==> src/rtl/rv16_pkg.sv <==
// Shared rv16 definitions: instruction memory geometry, word width and the
// boot controller state encoding.
package rv16_pkg;

    localparam int RV16_IMEM_DEPTH    = 1024;
    localparam int RV16_IMEM_ADDR_W   = 10;
    localparam int RV16_WORD_W        = 16;
    localparam int RV16_BOOT_RST_HOLD = 4;

    typedef enum logic [2:0] {
        IDLE  = 3'd0,
        LOAD  = 3'd1,
        CHECK = 3'd2,
        HOLD  = 3'd3,
        RUN   = 3'd4,
        ERROR = 3'd5
    } boot_state_t;

endpackage

==> src/rtl/rv16_boot_ctrl.sv <==
// rv16_boot_ctrl: holds the rv16r core in reset, streams instruction words
// from a valid/ready source into the instruction RAM at sequential addresses,
// then releases the core after a fixed reset-hold delay.
//
// Optional feature macro: RV16_BOOT_CHECKSUM_EN
//   defined   -> one trailing word after the image is compared with the
//                16-bit wrap-around sum of the image; a mismatch ends in ERROR.
//   undefined -> no checksum word, no accumulator; LOAD goes straight to HOLD.
module rv16_boot_ctrl
    import rv16_pkg::*;
#(
    parameter int ADDR_W   = RV16_IMEM_ADDR_W,
    parameter int DEPTH    = RV16_IMEM_DEPTH,
    parameter int RST_HOLD = RV16_BOOT_RST_HOLD
) (
    input  logic                   clk,
    input  logic                   rst,
    input  logic                   start,
    input  logic [ADDR_W:0]        len,
    input  logic                   in_valid,
    input  logic [RV16_WORD_W-1:0] in_data,
    output logic                   in_ready,
    output logic                   mem_we,
    output logic [ADDR_W-1:0]      mem_addr,
    output logic [RV16_WORD_W-1:0] mem_wdata,
    output logic                   core_rst,
    output logic                   busy,
    output logic                   done,
    output logic                   err
);

    // Width of the reset-hold down-counter; the +2 keeps it at least one bit
    // wide even for a zero hold.
    localparam int                 HOLD_W    = $clog2(RST_HOLD + 2);
    localparam logic [HOLD_W-1:0]  HOLD_INIT = HOLD_W'(RST_HOLD);
    localparam logic [ADDR_W:0]    DEPTH_L   = (ADDR_W + 1)'(DEPTH);

    // State that follows the last image word (or an empty image).
`ifdef RV16_BOOT_CHECKSUM_EN
    localparam boot_state_t POST_LOAD = CHECK;
`else
    localparam boot_state_t POST_LOAD = HOLD;
`endif

    boot_state_t            state_q, state_d;
    logic [ADDR_W:0]        len_q, len_d;
    logic [ADDR_W:0]        cnt_q, cnt_d;
    logic [HOLD_W-1:0]      hold_q, hold_d;
    logic                   in_ready_q, in_ready_d;
    logic                   mem_we_q, mem_we_d;
    logic [ADDR_W-1:0]      mem_addr_q, mem_addr_d;
    logic [RV16_WORD_W-1:0] mem_wdata_q, mem_wdata_d;
    logic                   core_rst_q, core_rst_d;
    logic                   busy_q, busy_d;
    logic                   done_q, done_d;
    logic                   err_q, err_d;
    logic                   handshake;
`ifdef RV16_BOOT_CHECKSUM_EN
    logic [RV16_WORD_W-1:0] acc_q, acc_d;
`endif

    // Next-state and next-output logic; every output is derived from the
    // next state so that all ports come straight from flops.
    always_comb begin
        state_d     = state_q;
        len_d       = len_q;
        cnt_d       = cnt_q;
        hold_d      = hold_q;
        mem_we_d    = 1'b0;
        mem_addr_d  = mem_addr_q;
        mem_wdata_d = mem_wdata_q;
`ifdef RV16_BOOT_CHECKSUM_EN
        acc_d       = acc_q;
`endif
        handshake   = in_valid && in_ready_q;

        case (state_q)
            IDLE, RUN, ERROR: begin
                if (start) begin
                    cnt_d = '0;
`ifdef RV16_BOOT_CHECKSUM_EN
                    acc_d = '0;
`endif
                    if (len > DEPTH_L) begin
                        state_d = ERROR;
                    end else if (len == '0) begin
                        state_d = POST_LOAD;
                        hold_d  = HOLD_INIT;
                    end else begin
                        state_d = LOAD;
                        len_d   = len;
                    end
                end
            end
            LOAD: begin
                if (handshake) begin
                    mem_we_d    = 1'b1;
                    mem_addr_d  = cnt_q[ADDR_W-1:0];
                    mem_wdata_d = in_data;
                    cnt_d       = cnt_q + 1'b1;
`ifdef RV16_BOOT_CHECKSUM_EN
                    acc_d       = acc_q + in_data;
`endif
                    if ((cnt_q + 1'b1) == len_q) begin
                        state_d = POST_LOAD;
                        hold_d  = HOLD_INIT;
                    end
                end
            end
`ifdef RV16_BOOT_CHECKSUM_EN
            CHECK: begin
                if (handshake) begin
                    if (in_data == acc_q) begin
                        state_d = HOLD;
                        hold_d  = HOLD_INIT;
                    end else begin
                        state_d = ERROR;
                    end
                end
            end
`endif
            HOLD: begin
                if (hold_q == '0) begin
                    state_d = RUN;
                end else begin
                    hold_d = hold_q - 1'b1;
                end
            end
            default: begin
                state_d = IDLE;
            end
        endcase

        // in_ready is high throughout LOAD; in CHECK it rises one cycle after
        // entry and falls again once the checksum word is taken.
        in_ready_d = (state_d == LOAD)
`ifdef RV16_BOOT_CHECKSUM_EN
                   || ((state_q == CHECK) && (state_d == CHECK))
`endif
                   ;
        core_rst_d = (state_d != RUN);
        busy_d     = (state_d == LOAD) || (state_d == CHECK) || (state_d == HOLD);
        done_d     = (state_d == RUN) && (state_q != RUN);
        err_d      = (state_d == ERROR);
    end

    // State register and registered outputs with synchronous reset.
    always_ff @(posedge clk) begin
        if (rst) begin
            state_q     <= IDLE;
            len_q       <= '0;
            cnt_q       <= '0;
            hold_q      <= '0;
            in_ready_q  <= 1'b0;
            mem_we_q    <= 1'b0;
            mem_addr_q  <= '0;
            mem_wdata_q <= '0;
            core_rst_q  <= 1'b1;
            busy_q      <= 1'b0;
            done_q      <= 1'b0;
            err_q       <= 1'b0;
`ifdef RV16_BOOT_CHECKSUM_EN
            acc_q       <= '0;
`endif
        end else begin
            state_q     <= state_d;
            len_q       <= len_d;
            cnt_q       <= cnt_d;
            hold_q      <= hold_d;
            in_ready_q  <= in_ready_d;
            mem_we_q    <= mem_we_d;
            mem_addr_q  <= mem_addr_d;
            mem_wdata_q <= mem_wdata_d;
            core_rst_q  <= core_rst_d;
            busy_q      <= busy_d;
            done_q      <= done_d;
            err_q       <= err_d;
`ifdef RV16_BOOT_CHECKSUM_EN
            acc_q       <= acc_d;
`endif
        end
    end

    assign in_ready  = in_ready_q;
    assign mem_we    = mem_we_q;
    assign mem_addr  = mem_addr_q;
    assign mem_wdata = mem_wdata_q;
    assign core_rst  = core_rst_q;
    assign busy      = busy_q;
    assign done      = done_q;
    assign err       = err_q;

endmodule

==> config.mk <==
export PLATFORM = ihp-sg13g2
export DESIGN_NAME = rv16_boot_ctrl
export DESIGN_NICKNAME = d
export VERILOG_FILES = /design/src/rtl/rv16_pkg.sv /design/src/rtl/rv16_boot_ctrl.sv
export SDC_FILE = /design/constraint.sdc
export NUM_CORES = 1
export LEC_CHECK = 0
export BUFFER_PORTS_ARGS = -buffer_cell sg13g2_buf_2
export CORE_ASPECT_RATIO = 1.1
export CORE_MARGIN = 20
export CORE_UTILIZATION = 35
export CTS_CLUSTER_DIAMETER = 120
export DETAILED_ROUTE_END_ITERATION = 10
export GPL_TIMING_DRIVEN = 0
export PLACE_DENSITY = 0.56
export SKIP_LAST_GASP = 1
export SYNTH_ARGS = -nofsm -noshare
export SYNTH_HDL_FRONTEND = slang
export SYNTH_SLANG_ARGS = --single-unit
==> constraint.sdc <==
create_clock -name clk -period 2.2 [get_ports clk]
set_input_delay 0.55 -clock clk [delete_from_list [all_inputs] [get_ports clk]]
set_output_delay 0.55 -clock clk [all_outputs]
set_load 0.005 [all_outputs]
# Word-level counts from Yosys, hierarchy flattened
# Index checks and enable logic that the tools add are counted.
# totals
ff_bits	60
input_bits	31
output_inout_bits	32
word_cells	69
# classes
addsub	2
n_lt_le_gt_ge	1
n_eq_ne	18
mux	18
bitwise_logic	3
reduce_logical	15
# ops
cell	n
two-way mux 3 bit	11
two-way mux 11 bit	2
case mux 11 bit (2 select lines)	1
case mux 3 bit (3 select lines)	2
equality test 3 bit, second input constant	4
!= test 2 bit, second input constant	6
adder 11 x 1 -> 11 bit, second input constant	1
equality test 11 bit	1
> comparator 11 bit, second input constant	1
zero test 11 bit	1
equality test 3 x 2 -> 1 bit, second input constant	3
AND reduction 7 bit	1
equality test 3 x 1 -> 1 bit, second input constant	2
zero test 3 bit	2
!= test 3 bit, second input constant	2
AND reduction 4 bit	1
inverter 1 bit	3
AND reduction 3 bit	1
nonzero test 3 bit	1
OR reduction 3 bit	1
subtractor 3 x 1 -> 3 bit, second input constant	1
logical AND 1 bit	2
logical OR 1 bit	2
two-way mux 2 bit	1
other kinds (4)	4

# Longest topological paths before layout
# Gate-level depths: netlist of the first run.
# logic_depth
ltp_word	8
depth_mapped	7
ltp_nobuf	6

# Least setup slack after synthesis of the first run
# OpenSTA, ideal clock, no wires.
# synth_timing
path_kind	in2reg
start	input len[4]
end	register state_q[1]
setup_time_ns	0.116
arrival_time_ns	1.362
t_required_ns	2.084
setup_slack_ns	0.721
cell_stages	6
path_buffers	0
path_cell_list	nor4_1 > nand3_1 > nor3_1 > or2_1 > a21o_1 > and2_1
# synth_between
elab_chain_cells	5
elab_cells_between_ends	6
classes_between	order compare: 1; mux: 4; reduce/logical: 1
# synth_lines
item	line_no	source
start, declared	rv16_boot_ctrl.sv:19	input logic [ADDR_W:0] len,
parallel branches: the longest is 2 deep, another holds > comparator 11 bit	-	
two-way mux 3 bit (*)	rv16_boot_ctrl.sv:84	if (len > DEPTH_L) begin
two-way mux 3 bit (*)	rv16_boot_ctrl.sv:79	if (start) begin
case mux 3 bit (3 select lines) (*)	rv16_boot_ctrl.sv:77	case (state_q)
end signal, assigned	rv16_boot_ctrl.sv:166	state_q <= state_d;
end, declared	rv16_boot_ctrl.sv:45	boot_state_t state_q, state_d;
# Every way passes the cells marked *.
# A chain may end at the register's enable or synchronous reset.

# Final worst setup path of the first run
# layout_timing
start	register cnt_q[0]
end	register hold_q[2]
# layout_between
elab_chain_cells	4
# layout_lines
item	line_no	source
start, declared	rv16_boot_ctrl.sv:47	logic [ADDR_W:0] cnt_q, cnt_d;
start signal, assigned	rv16_boot_ctrl.sv:168	cnt_q <= cnt_d;
adder 11 x 1 -> 11 bit	rv16_boot_ctrl.sv:104	if ((cnt_q + 1'b1) == len_q) begin
equality test 11 bit	rv16_boot_ctrl.sv:104	
!= test 2 bit (no line)	-	
AND reduction 7 bit (no line)	-	
end signal, assigned	rv16_boot_ctrl.sv:169	hold_q <= hold_d;
end, declared	rv16_boot_ctrl.sv:48	logic [HOLD_W-1:0] hold_q, hold_d;
# No other way between the ends.

==> results of run 1 <==
-- through the flow --
step	area, µm²	util [%]	setup WS [ps]	power [µW]
final	7070	46.0	496	2480
after CTS	7070	46.0	509	2500
after detailed placement	6650	43.3	252	1630
after floorplan	5950	-	721	1580
after global placement	6510	42.4	290	1620
after global routing	7070	46.0	398	2560
-- cells by family after synthesis --
| group | count (synthesis) | share of synthesized area [%] |
|---|---|---|
| compound gates | 75 | 12.6 |
| xor+xnor | 15 | 3.94 |
| buf+inv | 28 | 4.24 |
| flops | 60 | 53.2 |
| mux | 3 | 0.985 |
| other cells | 1 | 0.131 |
| simple gates | 160 | 24.9 |
-- routing by layer --
layer,vias up,part of all wire (%)
Metal1,1476,-
Metal2,1195,49
Metal3,32,49
Metal4,0,1.8
Metal5,-,0
-- where the power goes --
group / internal (µW) / total (µW) / switching (µW)
combinational: 42.8 / 111 / 68.3
clock: 552 / 864 / 311
sequential: 1500 / 1500 / 6.81
-- state kept, by name, indices dropped and copies added (netlist names) --
name / cells
busy: 1
cnt_q: 11
core_rst: 1
done: 1
err: 1
hold_q: 3
in_ready: 1
len_q: 11
mem_addr: 10
mem_wdata: 16
mem_we: 1
state_q: 3
-- cell usage after synthesis --
master,count
a21o_1,2
a21oi_1,59
a221oi_1,1
a22oi_1,2
and2_1,7
and3_1,3
and4_1,2
buf_1,15
buf_4,2
buf_8,2
dfrbpq_1,60
inv_1,9
mux2_1,3
nand2_1,71
nand2_2,1
nand2b_1,1
nand3_1,18
nand3b_1,6
nand4_1,5
nor2_1,22
nor2b_1,4
nor2b_2,1
nor3_1,6
nor4_1,5
nor4_2,1
o21ai_1,11
or2_1,4
or3_1,1
or4_1,2
tiehi,1
xnor2_1,10
xor2_1,5
-- final cells by class --
cell class                 instances  area, µm²  share of cell area, %
buffer                            19        185                   2.62
clock buffer                      17        392                   5.55
clock inverter                     4       21.8                  0.308
inverter                           9       49.0                  0.693
multi-input combinational        253       2350                   33.2
sequential                        60       2940                   41.6
tie                               60        435                   6.16
timing repair buffer              81        699                   9.88
-- worst max-delay path, delay by kind of cell (launching register included) --
kind                   cells  cell delay (ps)
and+or+nand+nor            3              520
AOI/OAI and AO/OA          2              410
buffers and inverters      2              260
muxes                      1              220
DFF                        1              180
-- final timing paths --
path              slack [ps]          from  cells after the start      endpoint
setup / recovery         500      cnt_q[0]                      8     hold_q[2]
hold / removal           290  mem_wdata[9]                      2  mem_wdata[9]
setup reg to reg         500      cnt_q[0]                      8     hold_q[2]
hold reg to reg          290  mem_wdata[9]                      2  mem_wdata[9]
-- cells in the final DEF, fill, tap and decap left out, types with 5 or more instances in the layout --
master     n
tiehi     60
buf_8     18
buf_2     61
nor3_1     6
and2_1     7
inv_1     13
o21ai_1   11
nand3_1   18
nand2_1   71
dfrbpq_1  60
nand3b_1   6
nor4_1     5
xor2_1     5
nand4_1    5
xnor2_1   10
nor2_1    22
buf_1     35
a21oi_1   59
==> results.md, run 1 <==
- Outcome: complete, but fails checks
- Failing checks: max-fanout violations
- Die ar.: 0.0275 mm²
- Fin crit period: 1700 ps
- Final hold vios: 0
- # diodes: 0
- Routed length per instance: 22.2 µm
- Total grt overflow: 0
- Routed Antenna Nets: 0
- CP Cell Sequence: buf_1 > nand3_1 > buf_4 > nor2_1 > mux2_1 > a221oi_1 > nand4_1 > a21oi_1
- First-pass DRT Iterations: 4
- Share of the synthesized area in the top cell type: 53.2%
- Final cell count without fillers: 503
- First-pass GRT wire length: around 18 mm
- TritonCTS buffer count: 17
- Critical Path AT: 1910 ps
- Critical Path Sink Type: flop
- Metal3 usage: 10.2%
- IO Port Bufs: 61
- Grt Metal4 use: 0%
- Vias in the first global route: 2834
- Slew HR: 85.2%
- Final period util: 77.4%
- Initial DRC Count: 86
- Max_cap viols: 0
- CTS HTree Levels: 4
- Die Span Y: 172 µm
- DR WL Metal4: 206 µm
- Cells taking the most area after synthesis: dfrbpq_1 (53%), a21oi_1 (9.7%), nand2_1 (9.3%)
- CP startpoint kind: flop
- Max-fanout violation count: 1
- Yosys top cell by area: dfrbpq_1
- Core box area: 0.0154 mm²
- Share of cells above drive strength 1: between 15 and 20%
- Inst Count DP: 482
- Rows: 34
- Final HPWL DP: 8.87 mm
- Clock Skew: around 3.3 ps
- Worst-skew pair later-pin latency: 330 ps
- Via density: 5.37
- Avg Cell Area, Syn: 16.2 µm²
- Post-Route WL: 11.2 mm
- CP max FO: 8
- Initial Utilization: between 30% and 40%
- Hold Path Class: flop to flop
- Metal3 WL: about 5.5 mm
- Wire length on Metal2: 5.48 mm
- Clock Tree Root: buf_4
- Setup Fix Bufs, Post-CTS: 0
- Antenna violations before repair: 0
- Seq cells post-synth: 60
- CP max stage delay: 320 ps
- Clock Path Buffers: 2
- Hold_buf cts: 0
- Hold Slack: 293 ps
- Fillers: 984
- Routability cong.: 0.528
- Syn-to-layout area delta: 27.9%
- Sequential area share after synthesis: 53.2%
- Vias: 2703
- CP Data Required Time: 2400 ps
- Clock sinks: 60
- Pwr dens: around 350 mW/mm²
- CP max stage cell: a221oi_1
- Final Max Slew Viols: 0
- # Taps: 0
- Yosys synthesis warning count: 1
- GRT Util Overall: ~5.8%
- Clk slew on worst S/H paths: 30 ps
- Setup CP Type: flop to flop
- Post-cts resize count: 0
- Die X: between 150 and 200 µm
- Mapped Cells: ~340
- Distinct cells, synth: 32
- IO Pins: 63
- Maximum VDD drop: 3750 µV
- Slew @ Worst Pin: 371 ps
- RSZ-0062 raised after global routing: no
- Cell area after synthesis: 0.00553 mm²
- # nets final: 532
- Setup tns final: 0 ps
- DRC: 0
- Largest net degree at the start of global routing: 17
- Leakage: 0.539 µW
- Gr busiest metal: Metal2
- Max Fclk: slightly below 600 MHz
- Metal2 Resource Use GR: between 10% and 20%
- Final setup violation count: 0
- CTS tree: built
(Power assumes the default switching activity.)
==> run 2, diff against run 1 <==
--- a/config.mk
+++ b/config.mk
@@ -5,6 +5,7 @@
 export SDC_FILE = /design/constraint.sdc
 export NUM_CORES = 1
 export LEC_CHECK = 0
+export ABC_AREA = 1
 export BUFFER_PORTS_ARGS = -buffer_cell sg13g2_buf_2
 export CORE_ASPECT_RATIO = 1.1
 export CORE_MARGIN = 20
==> constraint.sdc (replaced) <==
create_clock -name clk -period 1.6 [get_ports clk]
set_input_delay 0.4 -clock clk [delete_from_list [all_inputs] [get_ports clk]]
set_output_delay 0.4 -clock clk [all_outputs]
set_load 0.005 [all_outputs]
==> run 2 against run 1 <==
Against the previous run: the run still ends with max-fanout violations unresolved; highest routed layer unchanged; clock power rose by 38%; clock skew down 0.88 ps; largest cell class unchanged; first-iteration DRC count is 4.7% lower; die area is 3.5% lower; critical path type unchanged; sequential power increased by 40%; largest power group unchanged.
==> results.md, run 2 <==
- Failing checks: max-fanout violations
- Post-synth top cells: dfrbpq_1 (60), inv_1 (59), a21oi_1 (44)
- Yosys top cell by area: dfrbpq_1
- Die X: 157 µm
- Initial DRC Count: 82
- Clk slew on worst S/H paths: 30 ps
- Sequential area share after synthesis: 55.8%
- Fillers: 918
- Fin crit period: 1590 ps
- Final Max Slew Viols: 0
- Die ar.: 0.0265 mm²
- Maximum VDD drop: 4000 µV
- Crit Reg-Reg Endpoint: hold_q[1]
- Mux contribution to synthesized area: 0%
- Reg power frac: 60.6%
- Commonest non-fill, non-tap cell in the layout: buf_2
- Share of cells above drive strength 1: a little over a fifth
- Max_cap viols: 0
- Slew @ Worst Pin: between 200 and 250 ps
- Clock Path Buffers: 2
- RSZ-0062 raised after global routing: yes
- Via density: between 4 and 5
- Most numerous cell in the Yosys netlist: dfrbpq_1
- Clock Skew: 2.39 ps
- IO Port Bufs: 61
- Setup tns final: 0 ps
- Outcome: complete, but fails checks
- XOR/XNOR Fraction of Synth Area: approximately 3.0%
- Total grt overflow: 0
- CP startpoint kind: flop
- Initial Utilization: 36.2%
- First-pass GRT wire length: between 15 and 20 mm
- Compound-Gate Fraction of Synth Area: 16.2%
- Vias in the first global route: 2713
- Switch share: around 16%
- Pwr dens: 493 mW/mm²
- Seq cells post-synth: 60
- Post-Route WL: 10.8 mm
- Antenna violations before repair: 0
- Simple-Gate Fraction of Synth Area: 16.0%
- Hold Path Class: input pin to flop
- DRC: 0
- CTS HTree Levels: 4
- Avg Cell Area, Syn: 15.3 µm²
- Final HPWL DP: approximately 8.5 mm
- CP max FO: 5
- TritonCTS buffer count: 17
- Top_reg_cell synth: dfrbpq_1
- Rows: 33
- Largest net degree at the start of global routing: 17
- First-pass DRT Iterations: 4
- Worst r2r src: cnt_q[0]
- Most frequent cells in the layout: buf_2 (64), inv_1 (60), tiehi (60), dfrbpq_1 (55), buf_1 (49)
- Largest family of logic cells by synthesized area: compound AO/OA/AOI/OAI gates
- Cells taking the most area after synthesis: dfrbpq_1 (56%), a21oi_1 (7.6%), o21ai_1 (6.5%)
- Clock Tree Root: buf_4
- Cell Int Power: 2920 µW
- Hold Slack: between 200 and 250 ps
- CP Data Required Time: 1820 ps
- IO Pins: 63
- Final period util: 99.3%
- Routed Antenna Nets: 0
- Setup CP Type: flop to flop
- Share of the synthesized area in the top cell type: a little under three fifths
- Die Span Y: 169 µm
- Clock Power Share: 34.2%
- Hold path start: rst
- # diodes: 0
- CTS tree: built
- Syn-to-layout area delta: 33.5%
- R2R Setup Slk: 10 ps
- Final hold vios: 0
- Distinct cells, synth: 22
- WHS Path Cells: 2
- Final setup violation count: 0
- Max-fanout violation count: 1
- # Taps: 0
- GRT Util Overall: 5.82%
- Core box area: 0.0145 mm²
- Critical Path Sink Type: flop
- Combinational Power Share: 5.2%
- Clock sinks: 60
- Routed length per instance: 20.7 µm
- Path depth of the worst reg2reg path: 14
- WHS Endpoint: cnt_q[3]
- Vias: approximately 2.6k
- Yosys synthesis warning count: 1
- Worst-skew pair later-pin latency: 330 ps
- Critical Path AT: ~1800 ps
- Leakage: 0.495 µW
- # nets final: 552
- P_sw: 548 µW
- Cell area after synthesis: between 0.005 and 0.006 mm²
- Hold_buf cts: 0
- Slew HR: ~90%
- Max Fclk: 629 MHz
- Routability cong.: 0.541
- Max reg flops: 16
- Mapped Cells: 344
[run 2: layout make-up]
class	count	area, µm²	area share [%]
tie cells	60	435	6.19
inverters	59	327	4.64
clock buffers	17	392	5.57
clock inverters	4	21.8	0.309
plain buffers	17	125	1.78
repair buffers	100	887	12.6
flip-flops and latches	60	2950	41.9
multi-input cells	206	1900	27.0
[run 2: cells by family (layout without fill, tap and decap cells)]
kind of cell | count (synthesis) | after routing
DFF | 60 | 60
buffers and inverters | 77 | 197
and+or+nand+nor | 103 | 103
xor gates and xnor gates | 11 | 11
other | 1 | 60
AOI/OAI and AO/OA | 92 | 92
[run 2: stage by stage]
step / instances / util [%] / total power [µW] / instance area, µm² / setup slack, ps
after floorplan: 403 / - / 2210 / 5700 / 83.1
after global placement: 464 / 43.0 / 2290 / 6250 / -286
after detailed placement: 480 / 43.8 / 2300 / 6370 / -383
after CTS: 516 / 47.5 / 3500 / 6910 / -47.5
after global routing: 523 / 48.4 / 3590 / 7040 / -124
final: 523 / 48.4 / 3470 / 7040 / 10.7
[run 2: power by group through the flow]
stage          logic (µW)  registers, µW  clock network [µW]
2_1_floorplan        94.4           2120                   0
3_3_place_gp          165           2120                   0
3_5_place_dp          176           2120                   0
4_1_cts               178           2100                1220
5_1_grt               208           2100                1280
6_report              182           2100                1190
[run 2: worst max-delay path: stages (launching register included)]
cell      delay, ps
dfrbpq_2        210
buf_8            80
nand3_1         120
nor3_2          130
nand4_1         210
nand2_1          90
nand2_1          60
nand2_1          40
nand3_1          80
nor2_1           70
nand3_1          80
buf_4           100
nand2_2          70
nand2b_1         70
nor2b_2          90
[run 2: what timing repair did]
action / in CTS / in global routing
gates resized for setup: 4 / 20
pin swaps: 8 / 11
setup endpoints to repair: 7 / 12
setup buffers: 15 / 8
[run 2: routing by layer]
layer	track usage (%)	wire length, µm	part of all wire [%]
Metal2	14.9	5860	54
Metal3	8.99	4660	43
Metal4	0	278	2.6
Metal5	0	0	0
[run 2: worst max path at each step]
| stage | startpoint | end | slack [ps] | depth (start not counted) |
|---|---|---|---|---|
| after global placement | in_valid | busy | -290 | 16 |
| after floorplan | in_valid | hold_q[1] | 80 | 15 |
| after global routing | cnt_q[0] | hold_q[1] | -120 | 14 |
| final | cnt_q[0] | hold_q[1] | 10 | 14 |
| after CTS | cnt_q[0] | busy | -50 | 12 |
| after detailed placement | in_valid | hold_q[0] | -380 | 17 |
==> run 3, diff against run 2 <==
==> constraint.sdc (replaced) <==
create_clock -name clk -period 1.6 [get_ports clk]
set_input_delay 0.32 -clock clk [delete_from_list [all_inputs] [get_ports clk]]
set_output_delay 0.32 -clock clk [all_outputs]
set_load 0.005 [all_outputs]
==> run 3 against run 2 <==
Against the previous run: the run still ends with max-fanout violations unresolved; global-route usage unchanged; highest routed layer unchanged; critical path depth unchanged; critical endpoint unchanged; sequential share of layout area increased by 0.087 points.
==> results.md, run 3 (synthesis gave the netlist of run 2 again) <==
- First-pass DRT Iterations: 4
- CTS tree: built
- Vias in the first global route: around 2.7k
- IO Pins: 63
- GRT Util Overall: 5.82%
- Post-Route WL: 10.8 mm
- Total grt overflow: 0
- # diodes: 0
- # Taps: 0
- Commonest non-fill, non-tap cell in the layout: buf_2
- Antenna violations before repair: 0
- Wire length on Metal2: 5.85 mm
- Worst-skew pair later-pin latency: 330 ps
- Slew @ Worst Pin: around 240 ps
- Final setup violation count: 0
- CP Cell Sequence: buf_8 > nand3_1 > nor3_2 > nand4_1 > nand2_1 > nand2_1 > nand2_1 > nand3_1 > nor2_1 > nand3_1 > buf_4 > nand2_2 > nand2b_1 > nor2b_2
- Share of cells above drive strength 1: 20.7%
- Largest net degree at the start of global routing: 17
- Routed length per instance: 20.7 µm
- Fillers: 918
- Max_cap viols: 0
- CP max FO: 5
- RSZ-0062 raised after global routing: yes
- # nets final: 551
- Slew HR: around nine tenths
- Core box area: 0.0145 mm²
- Final Max Slew Viols: 0
- Maximum VDD drop: 4000 µV
- CP Data Required Time: 1820 ps
- Routed Antenna Nets: 0
- Die X: 157 µm
- CP top delay family: simple AND/OR/NAND/NOR gates
- First-pass GRT wire length: 17.0 mm
- IO Port Bufs: 61
- Most frequent cells in the layout: buf_2 (64), inv_1 (60), tiehi (60), dfrbpq_1 (55), buf_1 (49)
- DR WL Metal4: between 200 and 300 µm
- Failing checks: max-fanout violations
- Clock Skew: roughly 1.9 ps
- Outcome: complete, but fails checks
- TritonCTS buffer count: 17
- Final core area utilization: between 40% and 50%
- Die Span Y: roughly 170 µm
- Critical Path AT: 1810 ps
- Hold_buf cts: 0
- CTS HTree Levels: 4
- Rows: 33
- Syn-to-layout area delta: 33.2%
- Initial DRC Count: 76
- Setup CP Type: flop to flop
- Fin crit period: 1590 ps
- Final HPWL DP: 8.54 mm
- Clock Tree Root: buf_4
- Clock sinks: 60
- Worst path bufs/invs: 2
- Clk slew on worst S/H paths: 30 ps
- Max reg flops: 16
- CP startpoint kind: flop
- Final hold vios: 0
- Initial Utilization: 36.2%
- Setup tns final: 0 ps
- CP max stage delay: 210 ps
- Pwr dens: 494 mW/mm²
- Max Fclk: 629 MHz
- Clock Path Buffers: 2
- Vias: 2609
- CP max stage cell: dfrbpq_2
- Metal3 WL: ~4.7 mm
- R2R Setup Slk: 10 ps
- Hold Path Class: input pin to flop
- Max-fanout violation count: 1
- Routability cong.: 0.541
- Critical Path Sink Type: flop
- Final period util: ~99%
- Via density: 5.00
- Die ar.: 0.0265 mm²
- DRC: 0
- Leakage: 0.496 µW
-- run 3: final cells by class --
type	instances	area, µm²	area share (%)
inverters	59	327	4.65
flip-flops and latches	60	2950	42.0
multi-input cells	206	1900	27.1
repair buffers	99	873	12.4
clock buffers	17	392	5.58
clock inverters	4	21.8	0.310
plain buffers	17	125	1.78
tie cells	60	435	6.20
-- run 3: metal layers --
| layer | GRT usage (%) | part of all wire [%] | vias up |
|---|---|---|---|
| Metal1 | - | - | 1454 |
| Metal2 | 14.9 | 54 | 1109 |
| Metal4 | 0 | 2.6 | 0 |
| Metal3 | 8.99 | 43 | 46 |
| Metal5 | 0 | 0 | - |
-- run 3: power breakdown --
| part | switching [µW] | internal [µW] |
|---|---|---|
| Clock | 426 | 759 |
| Combinational | 107 | 74.5 |
| Sequential | 14.3 | 2090 |
| Total | 548 | 2920 |
-- run 3: metrics by stage --
stage	hold WS [ps]	power [µW]	setup slack, ps	instances	instance area [µm²]
2_1_floorplan	267	2210	163	403	5700
3_3_place_gp	285	2290	-206	464	6250
3_5_place_dp	280	2300	-303	480	6370
4_1_cts	119	3500	-47.5	516	6910
5_1_grt	111	3590	-124	522	7030
6_report	128	3470	10.5	522	7030
-- run 3: what timing repair did --
action,CTS,global route
setup endpoints to repair,7,8
pin swaps,8,10
resized for setup,4,20
setup buffers,15,7
gates cloned,0,0
-- run 3: path summary, 6_finish.rpt --
check                                 start           to  cells after the start
worst max-delay path               cnt_q[0]    hold_q[1]                     14
worst min-delay path                    rst     cnt_q[3]                      2
worst max register to register     cnt_q[0]    hold_q[1]                     14
worst min register to register  mem_addr[0]  mem_addr[0]                      2
-- run 3: worst reg2reg max path, delay by kind of cell (launching register included) --
| family | cells | stage delay (ps) |
|---|---|---|
| buffers and inverters | 2 | 180 |
| flip-flops | 1 | 210 |
| AND/OR/NAND/NOR | 12 | 1110 |
